`src/rtl/control_sequencer.sv`:
```
// control_sequencer: microcode sequencer for the 8-bit bus machine.
// Owns the T-state counter, the carry/zero flags and the halt latch, and
// decodes (step, opcode, flags) into the 16-bit bus control word.
module control_sequencer #(
    parameter int         STEPS      = 5,      // microsteps per instruction, 5..8
    parameter logic [1:0] FLAGS_INIT = 2'b00   // reset value of {carry, zero}
) (
    input  logic        clk,
    input  logic        rst_n,
    input  logic [3:0]  ir_opcode,
    input  logic        alu_ovf,
    input  logic        alu_zf,
    output logic [15:0] ctrl_word,
    output logic [2:0]  step,
    output logic        carry_flag,
    output logic        zero_flag,
    output logic        halted
);

    // Control word bit positions, MSB to LSB
    localparam logic [15:0] HLT = 16'h8000;
    localparam logic [15:0] MI  = 16'h4000;
    localparam logic [15:0] RI  = 16'h2000;
    localparam logic [15:0] RO  = 16'h1000;
    localparam logic [15:0] IO  = 16'h0800;
    localparam logic [15:0] II  = 16'h0400;
    localparam logic [15:0] AI  = 16'h0200;
    localparam logic [15:0] AO  = 16'h0100;
    localparam logic [15:0] EO  = 16'h0080;
    localparam logic [15:0] SU  = 16'h0040;
    localparam logic [15:0] BI  = 16'h0020;
    localparam logic [15:0] OI  = 16'h0010;
    localparam logic [15:0] CE  = 16'h0008;
    localparam logic [15:0] CO  = 16'h0004;
    localparam logic [15:0] J   = 16'h0002;
    localparam logic [15:0] FI  = 16'h0001;

    // Opcodes
    localparam logic [3:0] OP_LDA = 4'b0001;
    localparam logic [3:0] OP_ADD = 4'b0010;
    localparam logic [3:0] OP_SUB = 4'b0011;
    localparam logic [3:0] OP_STA = 4'b0100;
    localparam logic [3:0] OP_LDI = 4'b0101;
    localparam logic [3:0] OP_JMP = 4'b0110;
    localparam logic [3:0] OP_JC  = 4'b0111;
    localparam logic [3:0] OP_JZ  = 4'b1000;
    localparam logic [3:0] OP_OUT = 4'b1110;
    localparam logic [3:0] OP_HLT = 4'b1111;

    localparam logic [2:0] LAST_STEP = 3'(STEPS - 1);

    logic [2:0]  step_reg;
    logic [2:0]  step_next;
    logic        halted_reg;
    logic        carry_reg;
    logic        zero_reg;
    logic [15:0] word_next;

    // Next microstep: wrap after the last step of the instruction
    always_comb begin
        step_next = (step_reg == LAST_STEP) ? 3'd0 : step_reg + 3'd1;
    end

    // Microcode decode; steps beyond 4 and unknown opcodes emit nothing
    always_comb begin
        word_next = 16'h0000;
        if (halted_reg) begin
            word_next = HLT;
        end else begin
            case (step_reg)
                3'd0: word_next = MI | CO;
                3'd1: word_next = RO | II | CE;
                3'd2: begin
                    case (ir_opcode)
                        OP_LDA, OP_ADD, OP_SUB, OP_STA: word_next = IO | MI;
                        OP_LDI: word_next = IO | AI;
                        OP_JMP: word_next = IO | J;
                        OP_JC:  word_next = carry_reg ? (IO | J) : 16'h0000;
                        OP_JZ:  word_next = zero_reg  ? (IO | J) : 16'h0000;
                        OP_OUT: word_next = AO | OI;
                        OP_HLT: word_next = HLT;
                        default: word_next = 16'h0000;
                    endcase
                end
                3'd3: begin
                    case (ir_opcode)
                        OP_LDA:         word_next = RO | AI;
                        OP_ADD, OP_SUB: word_next = RO | BI;
                        OP_STA:         word_next = AO | RI;
                        default:        word_next = 16'h0000;
                    endcase
                end
                3'd4: begin
                    case (ir_opcode)
                        OP_ADD:  word_next = EO | AI | FI;
                        OP_SUB:  word_next = EO | AI | SU | FI;
                        default: word_next = 16'h0000;
                    endcase
                end
                default: word_next = 16'h0000;
            endcase
        end
    end

    // Bus sees an idle control word for as long as reset is held
    always_comb begin
        ctrl_word = rst_n ? word_next : 16'h0000;
    end

    // Step counter, halt latch and flag register
    always_ff @(posedge clk or negedge rst_n) begin
        if (!rst_n) begin
            step_reg   <= 3'd0;
            halted_reg <= 1'b0;
            carry_reg  <= FLAGS_INIT[1];
            zero_reg   <= FLAGS_INIT[0];
        end else begin
            if (!halted_reg) begin
                // HLT freezes the counter at step 2 rather than advancing
                if (step_reg == 3'd2 && ir_opcode == OP_HLT) begin
                    halted_reg <= 1'b1;
                end else begin
                    step_reg <= step_next;
                end
            end
            // ALU inputs are only looked at when FI is asserted
            if (word_next[0]) begin
                carry_reg <= alu_ovf;
                zero_reg  <= alu_zf;
            end
        end
    end

    assign step       = step_reg;
    assign halted     = halted_reg;
    assign carry_flag = carry_reg;
    assign zero_flag  = zero_reg;

endmodule
```
`config.mk`:
```
export PLATFORM = ihp-sg13g2
export DESIGN_NAME = control_sequencer
export DESIGN_NICKNAME = d
export VERILOG_FILES = /design/src/rtl/control_sequencer.sv
export SDC_FILE = /design/constraint.sdc
export NUM_CORES = 1
export LEC_CHECK = 0
export BUFFER_PORTS_ARGS = -buffer_cell sg13g2_buf_2
export CORE_AREA = 24 24 87 90
export CTS_BUF_LIST = sg13g2_buf_8 sg13g2_buf_16
export DETAILED_ROUTE_END_ITERATION = 8
export DIE_AREA = 0 0 111 114
export PLACE_DENSITY = 0.48
export SLEW_MARGIN = 20
export SYNTH_ARGS = -nofsm -noshare
export SYNTH_HDL_FRONTEND = slang
export SYNTH_SLANG_ARGS = --single-unit
```
`constraint.sdc`:
```
create_clock -name clk -period 1.65 [get_ports clk]
set_input_delay 0.33 -clock clk [delete_from_list [all_inputs] [get_ports clk]]
set_output_delay 0.33 -clock clk [all_outputs]
set_load 0.05 [all_outputs]
```
==> impl_metrics.py, run 1 <==
metrics = {
    "synth": {
        "synth-main-ff-cell": "dfrbpq_1",
        "yosysUniqueCellTypes": 28,
        "netlist_area_um2": 1040,
        "ys_seq_elements": 6,
        "synth_comb_area_leader": "simple AND/OR/NAND/NOR gates",
        "synth-simple-area-share_pct": 39.3,
        "yosysSeqAreaShare_pct": 28.3,
        "synth-xor-area-share_pct": 4.19,
        "yosys-mux-area-fraction_pct": 5.41,
        "yosysTopAreaCell": "dfrbpq_1",
        "post_synth.cell_area_avg_um2": 14.0,
        "ys_warn_count": 1,
        "syn_inst": 74,
        "synth_top_area_share_pct": 28.3,
        "synth_area_leaders": "dfrbpq_1 28%, a21oi_1 5.2%, buf_8 4.5%, and2_1 4.4%, buf_16 4.4%",
        "synth_compound_area_share_pct": 9.95,
        "syn-num-nets": 82,
    },
    "routing": {
        "drc": 0,
        "drt_wl_total_um": 2620,
        "postRouteAntennaNets": 0,
        "num_vias": 567,
        "viasPerCell": 5.35,
        "drt_iter0_drc": 63,
        "wl_per_cell_um": 24.7,
        "first_pass_iters": 2,
    },
    "floorplanning": {
        "die_h_um": 114,
        "dieWidth_um": 111,
        "rows": 16,
        "die_area_um2": 12700,
        "initial_core_util_pct": 27.3,
        "nWellTaps": 0,
        "core_um2": 3800,
        "io_pins": 30,
    },
    "layout": {
        "largest_reg_flops": 3,
        "area_growth_syn_to_layout_pct": 26.7,
        "layout.nets": 116,
        "drive_above_1_share_pct": 39.6,
        "diodes": 0,
    },
    "run_status": {
        "status": "completed",
    },
    "pwr": {
        "switching_share_pct": 40.4,
        "powerDensity_nw_per_um2": 762,
        "p_leak_nw": 158,
        "pwr-share-comb_pct": 48.2,
        "vdd_drop_max_mv": 4.32,
        "seqPwrFrac_pct": 34.5,
        "power_switching_uw": 405,
        "p_total_mw": 1.00,
        "clkPwrFrac_pct": 17.3,
        "power.internal_uw": 598,
    },
    "global_routing": {
        "grt.total_usage_pct": 3.05,
        "grt_pass1_wl_um": 4170,
        "antenna_found_initial": 0,
        "grt_max_degree": 9,
        "grt_pass1_vias": 628,
        "grt_overflow_total": 0,
    },
    "clocking": {
        "cts.htree.levels": 1,
        "cts_resized": 0,
        "numCtsBuffers": 3,
        "clock_latency_ns": 0.12,
        "clock_path_buffers": 2,
        "ctsRootBufferMaster": "buf_8",
        "cts_setup_buffers": 0,
        "clk_pin_slew_ns": 0.02,
        "cts_tree": "done",
        "cts_hold_buf": 0,
        "clock_sinks": 6,
    },
    "sta": {
        "finalSetupViolCount": 0,
        "drv_fanout": 0,
        "drv_slew": 0,
        "timing.final.crit_period_ns": 1.45,
        "tightestPinTransition_ns": 0.186,
        "fin_crit_sh_pct": 87.8,
        "rsz0062_at_grt": "no",
        "hold_viol_final": 0,
        "holdWs_ns": 0.334,
        "finClkSkew_ns": 0.00101,
        "clock.fmax_mhz": 690,
        "relSlewSlack_pct": 92.6,
    },
    "critical_path": {
        "crit_top_cell": "buf_2",
        "cp.arrival_ns": 1.12,
        "slowest_delay_ns": 0.18,
        "setup.worst_path.class": "in2out",
        "cp_cell_sequence": "buf_2 -> nand2b_2 -> nand2b_1 -> nor3_2 -> or2_1 -> buf_2",
        "required_ns": 1.32,
        "slowest_stage": "nand2b_1",
        "crit_path_end_kind": "output port",
        "critPathLaunchType": "input pin",
        "crit_fanout": 8,
    },
    "placement": {
        "port-buffer-count": 29,
        "globalplace.congestion": 0.551,
        "dp_hpwl_um": 2250,
    },
    "flow_run": {
        "maxCapViolCount": 0,
    },
    "min_path": {
        "min_path_type": "reg2reg",
    },
}
power by group through the flow:
stage               registers [mW]  clock network (mW)  logic (mW)
CTS                          0.348               0.175       0.494
floorplan                    0.440                   0       0.322
global placement             0.348                   0       0.490
global route                 0.359               0.182       0.529
detailed placement           0.349                   0       0.491
finish                       0.346               0.174       0.483
cell families (layout without fill, tap and decap cells):
| family | Yosys count | in the layout |
|---|---|---|
| buf+inv | 10 | 42 |
| compound gates | 11 | 11 |
| mux | 3 | 3 |
| simple gates | 41 | 41 |
| flops | 6 | 6 |
| xor+xnor | 3 | 3 |
metrics by stage:
stage | utilization (%) | worst slack, ns | instance area (um2) | setup TNS [ns] | instances
floorplan | - | -0.00513 | 1050 | -0.00513 | 74
global placement | 32.8 | 0.223 | 1250 | 0 | 103
detailed placement | 32.8 | 0.204 | 1250 | 0 | 103
CTS | 34.6 | 0.192 | 1320 | 0 | 106
global route | 34.6 | 0.118 | 1320 | 0 | 106
finish | 34.6 | 0.202 | 1320 | 0 | 106
final cells by class:
| class | count | area, um2 |
|---|---|---|
| multi-input combinational | 58 | 626 |
| timing repair buffer | 34 | 299 |
| clock buffer | 3 | 70.8 |
| inverter | 5 | 27.2 |
| fill | 276 | 2490 |
| sequential | 6 | 294 |
per-layer routing:
metal	wire, um	global-route usage (%)	vias to the layer above
Metal4	0	0	0
Metal2	1310	7.33	247
Metal3	1310	5.14	0
Metal1	-	-	320
Metal5	0	0	-
path summary, 6_finish.rpt:
check                         from           end  slack, ns  cells past startpoint
max reg2reg                step[2]     zero_flag       0.71                      4
min                        step[1]       step[1]       0.33                      1
min in group asynchronous    rst_n        halted       0.46                      1
max in group asynchronous    rst_n    carry_flag       1.17                      1
min reg2reg                step[1]       step[1]       0.33                      1
max                          rst_n  ctrl_word[8]       0.20                      6
critical path, delay by kind of cell:
family | cells | cell delay [ns]
buffers and inverters | 2 | 0.26
AND/OR/NAND/NOR | 4 | 0.52
cells in the final DEF (no fill, tap or decap), drive strengths merged, types with 3 or more instances in the layout:
| master | instances |
|---|---|
| buf | 37 |
| nor2 | 7 |
| nor2b | 5 |
| nand2b | 4 |
| mux2 | 3 |
| nand3 | 4 |
| o21ai | 4 |
| dfrbpq | 6 |
| nor4 | 4 |
| inv | 5 |
| a21oi | 6 |
| and2 | 5 |
| nand2 | 4 |
| nor3 | 4 |
synth_stat cells (2+ instances only):
cell type / instances
a21oi_1: 6
and2_1: 5
buf_1: 2
buf_8: 2
dfrbpq_1: 6
inv_1: 5
mux2_1: 2
nand2_1: 4
nand2b_1: 3
nand3_1: 4
nor2_1: 6
nor2b_1: 3
nor2b_2: 2
nor3_1: 3
nor4_1: 3
o21ai_1: 4
or3_1: 2
xor2_1: 2
(Power assumes the default switching activity.)
==> run 2, diff against run 1 <==
--- a/config.mk
+++ b/config.mk
@@ -6,11 +6,13 @@
 export NUM_CORES = 1
 export LEC_CHECK = 0
 export BUFFER_PORTS_ARGS = -buffer_cell sg13g2_buf_2
+export CELL_PAD_IN_SITES_DETAIL_PLACEMENT = 1
+export CELL_PAD_IN_SITES_GLOBAL_PLACEMENT = 2
 export CORE_AREA = 24 24 87 90
 export CTS_BUF_LIST = sg13g2_buf_8 sg13g2_buf_16
 export DETAILED_ROUTE_END_ITERATION = 8
 export DIE_AREA = 0 0 111 114
-export PLACE_DENSITY = 0.48
+export PLACE_DENSITY = 0.76
 export SLEW_MARGIN = 20
 export SYNTH_ARGS = -nofsm -noshare
 export SYNTH_HDL_FRONTEND = slang
==> impl_metrics.py, run 2 (synthesis gave the netlist of run 1 again) <==
metrics = {
    "global_routing": {
        "grt_max_degree": 9,
        "grt_pass1_vias": 643,
        "grt_pass1_wl_um": 4230,
        "grt_overflow_total": 0,
        "grt.total_usage_pct": 3.12,
        "antenna_found_initial": 0,
    },
    "placement": {
        "globalplace.congestion": 0.525,
        "dp_worst_setup_slack_ns": 0.196,
        "dp_hpwl_um": 2350,
        "dp.cells": 103,
        "port-buffer-count": 29,
        "place_area_um2": 1250,
    },
    "min_path": {
        "holdPathStages": 1,
        "hp-start": "step[1]",
        "min_to": "step[1]",
        "min_path_type": "reg2reg",
    },
    "layout": {
        "diodes": 0,
        "fin_cells": 106,
        "final_common_cell": "buf_2",
        "drive_above_1_share_pct": 39.6,
        "layout.nets": 116,
        "fin_area_um2": 1320,
        "largest_reg_flops": 3,
        "layout_common_cells": "29 x buf_2, 6 x a21oi_1, 6 x dfrbpq_1",
        "area_growth_syn_to_layout_pct": 26.7,
        "fin_util_pct": 34.6,
    },
    "critical_path": {
        "cp.arrival_ns": 1.11,
        "worstReg2RegStart": "step[0]",
        "r2r_end": "carry_flag",
        "critPathLaunchType": "flop",
        "setup.worst_path.class": "reg2out",
        "required_ns": 1.32,
        "r2r_cells": 5,
        "crit_fanout": 8,
        "reg2reg_slack_ns": 0.61,
        "crit_path_end_kind": "output port",
    },
    "sta": {
        "postLayoutSetupSlackWorst_ns": 0.208,
        "finClkSkew_ns": 0.000573,
        "fin_crit_sh_pct": 87.4,
        "rsz0062_at_grt": "no",
        "drv_fanout": 0,
        "hold_viol_final": 0,
        "finalSetupViolCount": 0,
        "relSlewSlack_pct": 91.9,
        "timing.final.crit_period_ns": 1.44,
        "drv_slew": 0,
        "tightestPinTransition_ns": 0.203,
        "clock.fmax_mhz": 694,
    },
    "flow_run": {
        "maxCapViolCount": 0,
    },
    "pwr": {
        "vdd_drop_max_mv": 5.18,
        "p_total_mw": 1.01,
        "p_leak_nw": 150,
        "powerDensity_nw_per_um2": 769,
    },
    "clocking": {
        "cts_hold_buf": 0,
        "cts_tree": "done",
        "clock_path_buffers": 2,
        "cts_setup_buffers": 0,
        "numCtsBuffers": 3,
        "cts.htree.levels": 1,
        "clk_pin_slew_ns": 0.02,
        "clock_latency_ns": 0.12,
        "clock_sinks": 6,
        "ctsRootBufferMaster": "buf_8",
        "cts_resized": 0,
    },
    "routing": {
        "viasPerCell": 5.47,
        "wl_per_cell_um": 26.3,
        "drt_iter0_drc": 24,
        "postRouteAntennaNets": 0,
        "drt_wl_total_um": 2780,
        "drc": 0,
        "first_pass_iters": 3,
        "num_vias": 580,
    },
    "floorplanning": {
        "rows": 16,
        "io_pins": 30,
        "nWellTaps": 0,
        "initial_core_util_pct": 27.3,
        "die_area_um2": 12700,
        "dieWidth_um": 111,
        "die_h_um": 114,
        "core_um2": 3800,
    },
    "run_status": {
        "status": "completed",
    },
}
-- run 2: cell counts in the layout (fill, tap and decap cells not counted) --
Identical to the previous run, type by type.
-- run 2: per-layer routing --
layer	global-route usage, %	vias up	wire [um]	part of all wire (%)
Metal5	0	-	0	0
Metal4	0	0	2	0.072
Metal3	4.77	2	1240	45
Metal2	8.18	259	1540	55
Metal1	-	319	-	-
-- run 2: stage by stage --
| step | hold slack, ns | setup TNS (ns) |
|---|---|---|
| after floorplan | 0.427 | -0.00513 |
| after global placement | 0.300 | 0 |
| after detailed placement | 0.319 | 0 |
| after CTS | 0.327 | 0 |
| after global routing | 0.339 | 0 |
| final | 0.322 | 0 |
-- run 2: worst max path at each step --
stage	cells after the start	slack [ns]	startpoint	end
CTS	6	0.19	rst_n	ctrl_word[8]
detailed placement	6	0.20	rst_n	ctrl_word[8]
global placement	6	0.23	rst_n	ctrl_word[8]
finish	6	0.21	step[0]	ctrl_word[6]
global route	6	0.11	step[0]	ctrl_word[6]
floorplan	4	-0.005	halted	ctrl_word[10]
-- run 2: critical path, stage by stage (launching register included) --
cell	delay (ns)
dfrbpq_1	0.23
buf_1	0.15
nor2_1	0.09
nand3_1	0.17
nor2_2	0.11
and2_1	0.11
buf_2	0.14
-- run 2: cell type report --
type	instances	area [um2]
timing repair buffer	34	299
inverter	5	27.2
fill	304	2490
multi-input combinational	58	626
clock buffer	3	70.8
sequential	6	294
-- run 2: power by group --
part / total (mW) / switching [mW] / internal (mW)
logic: 0.493 / 0.319 / 0.175
registers: 0.344 / 0.0535 / 0.290
clock network: 0.176 / 0.0428 / 0.133
total: 1.01 / 0.415 / 0.598
==> run 3, diff against run 2 <==
--- a/config.mk
+++ b/config.mk
@@ -8,11 +8,12 @@
 export BUFFER_PORTS_ARGS = -buffer_cell sg13g2_buf_2
 export CELL_PAD_IN_SITES_DETAIL_PLACEMENT = 1
 export CELL_PAD_IN_SITES_GLOBAL_PLACEMENT = 2
-export CORE_AREA = 24 24 87 90
+export CORE_MARGIN = 24
+export CORE_UTILIZATION = 25
 export CTS_BUF_LIST = sg13g2_buf_8 sg13g2_buf_16
 export DETAILED_ROUTE_END_ITERATION = 8
-export DIE_AREA = 0 0 111 114
-export PLACE_DENSITY = 0.76
+export GPL_TIMING_DRIVEN = 0
+export PLACE_DENSITY = 0.74
 export SLEW_MARGIN = 20
 export SYNTH_ARGS = -nofsm -noshare
 export SYNTH_HDL_FRONTEND = slang
==> constraint.sdc (replaced) <==
create_clock -name clk -period 1.19 [get_ports clk]
set_input_delay 0.238 -clock clk [delete_from_list [all_inputs] [get_ports clk]]
set_output_delay 0.238 -clock clk [all_outputs]
set_load 0.05 [all_outputs]
==> impl_metrics.py, run 3 (synthesis gave the netlist of run 1 again) <==
metrics = {
    "sta": {
        "postLayoutSetupSlackWorst_ns": -0.105,
        "fin_crit_sh_pct": 109,
        "finalSetupViolCount": 9,
        "relSlewSlack_pct": 92.2,
        "tightestPinTransition_ns": 0.196,
        "rsz0062_at_grt": "yes",
        "drv_fanout": 0,
        "hold_viol_final": 0,
        "finClkSkew_ns": 0.00271,
        "holdWs_ns": 0.309,
        "drv_slew": 0,
        "timing.final.crit_period_ns": 1.29,
        "clock.fmax_mhz": 772,
        "fin_tns_setup_ns": -0.474,
    },
    "routing": {
        "first_pass_iters": 4,
        "drt_wl_total_um": 3780,
        "drt_iter0_drc": 28,
        "wl_per_cell_um": 28.9,
        "viasPerCell": 5.39,
        "postRouteAntennaNets": 0,
        "drc": 0,
        "num_vias": 706,
    },
    "critical_path": {
        "setup.worst_path.class": "in2out",
        "reg2reg_slack_ns": 0.08,
        "r2r_cells": 8,
        "crit_fanout": 3,
        "worstReg2RegStart": "step[0]",
        "critPathLaunchType": "input pin",
        "cp.arrival_ns": 1.06,
        "r2r_end": "carry_flag",
        "required_ns": 0.95,
        "crit_path_end_kind": "output port",
    },
    "clocking": {
        "cts.htree.levels": 1,
        "ctsRootBufferMaster": "buf_8",
        "cts_tree": "done",
        "clock_path_buffers": 2,
        "numCtsBuffers": 3,
        "clk_pin_slew_ns": 0.02,
        "clock_sinks": 6,
        "clock_latency_ns": 0.12,
    },
    "floorplanning": {
        "die_area_um2": 12700,
        "dieWidth_um": 112,
        "die_h_um": 112,
        "io_pins": 30,
        "rows": 16,
        "nWellTaps": 0,
        "core_um2": 3890,
        "initial_core_util_pct": 26.7,
    },
    "pwr": {
        "power.internal_mw": 1.13,
        "power_switching_uw": 701,
        "switching_share_pct": 38.2,
        "p_total_mw": 1.83,
        "pwr-share-comb_pct": 60.3,
        "clkPwrFrac_pct": 13.8,
        "seqPwrFrac_pct": 25.9,
        "powerDensity_nw_per_um2": 893,
        "vdd_drop_max_mv": 7.47,
        "p_leak_nw": 125,
    },
    "run_status": {
        "status": "finished with violations",
        "violations": "setup timing",
    },
    "layout": {
        "nFillCells": 268,
        "fin_util_pct": 52.8,
        "largest_reg_flops": 3,
        "final_common_cell": "buf_2",
        "layout_common_cells": "19 x buf_2, 18 x buf_8, 14 x buf_1",
        "layout.nets": 140,
        "diodes": 0,
        "area_growth_syn_to_layout_pct": 97.6,
        "drive_above_1_share_pct": 57.3,
    },
    "min_path": {
        "hp-start": "alu_zf",
        "min_to": "zero_flag",
        "holdPathStages": 2,
        "min_path_type": "in2reg",
    },
    "global_routing": {
        "antenna_found_initial": 0,
        "grt_max_degree": 9,
        "grt_pass1_vias": 712,
        "grt_overflow_total": 0,
        "grt.total_usage_pct": 3.75,
        "grt_pass1_wl_um": 5080,
    },
    "placement": {
        "dp_hpwl_um": 2480,
        "globalplace.congestion": 0.531,
        "port-buffer-count": 29,
    },
    "flow_run": {
        "maxCapViolCount": 0,
    },
}
run 3: cell count changes in the layout (fill, tap and decap cells not counted), sizes merged:
cell	previous run	this run
buf	37	61
inv	5	6
run 3: metal layers:
metal | part of all wire, % | up-vias | GRT usage, % | wire [um]
Metal5 | 0 | - | 0 | 0
Metal1 | - | 371 | - | -
Metal4 | 1.9 | 0 | 0 | 73
Metal2 | 58 | 331 | 9.64 | 2190
Metal3 | 40 | 4 | 5.80 | 1520
run 3: worst max-delay path: stages:
cell and delay (ns):
buf_16 0.05, buf_16 0.06, buf_16 0.06, nand3_1 0.10
nor4_2 0.21, and2_1 0.15, or2_2 0.09, buf_8 0.08
run 3: how the worst max path moves through the flow:
stage               depth (start not counted)          from             to
floorplan                                   4        halted   ctrl_word[8]
global placement                            6         rst_n   ctrl_word[8]
detailed placement                          8  ir_opcode[2]  ctrl_word[15]
CTS                                         8  ir_opcode[2]   ctrl_word[8]
global route                                8  ir_opcode[2]   ctrl_word[8]
finish                                      8  ir_opcode[2]   ctrl_word[8]
run 3: layout make-up:
type / count / area, um2 / share of cell area (%)
sequential: 6 / 301 / 14.7
inverter: 5 / 29.0 / 1.41
multi-input combinational: 58 / 689 / 33.6
timing repair buffer: 54 / 856 / 41.7
buffer: 4 / 102 / 4.95
clock inverter: 1 / 5.44 / 0.265
clock buffer: 3 / 70.8 / 3.45
run 3: through the flow:
step	instances	cell area [um2]	setup WS [ns]
floorplan	74	1100	-0.215
global placement	103	1360	-0.117
detailed placement	108	1400	-0.223
CTS	119	1790	-0.0412
global route	131	2050	-0.171
finish	131	2050	-0.105
run 3: timing repair:
action	4_1_cts	5_1_grt
gates resized for setup	39	17
setup endpoints to repair	18	14
endpoints found under the hold margin	0	0
hold buffers	0	0
pin swaps	8	6
setup buffers	8	12
run 3: power groups by stage:
stage                     clock network [mW]  logic [mW]  registers [mW]
after global routing                   0.268        1.18           0.485
after detailed placement                   0       0.832           0.473
final                                  0.253        1.11           0.475
after global placement                     0       0.774           0.500
after CTS                              0.255       0.937           0.477
after floorplan                            0       0.453           0.626
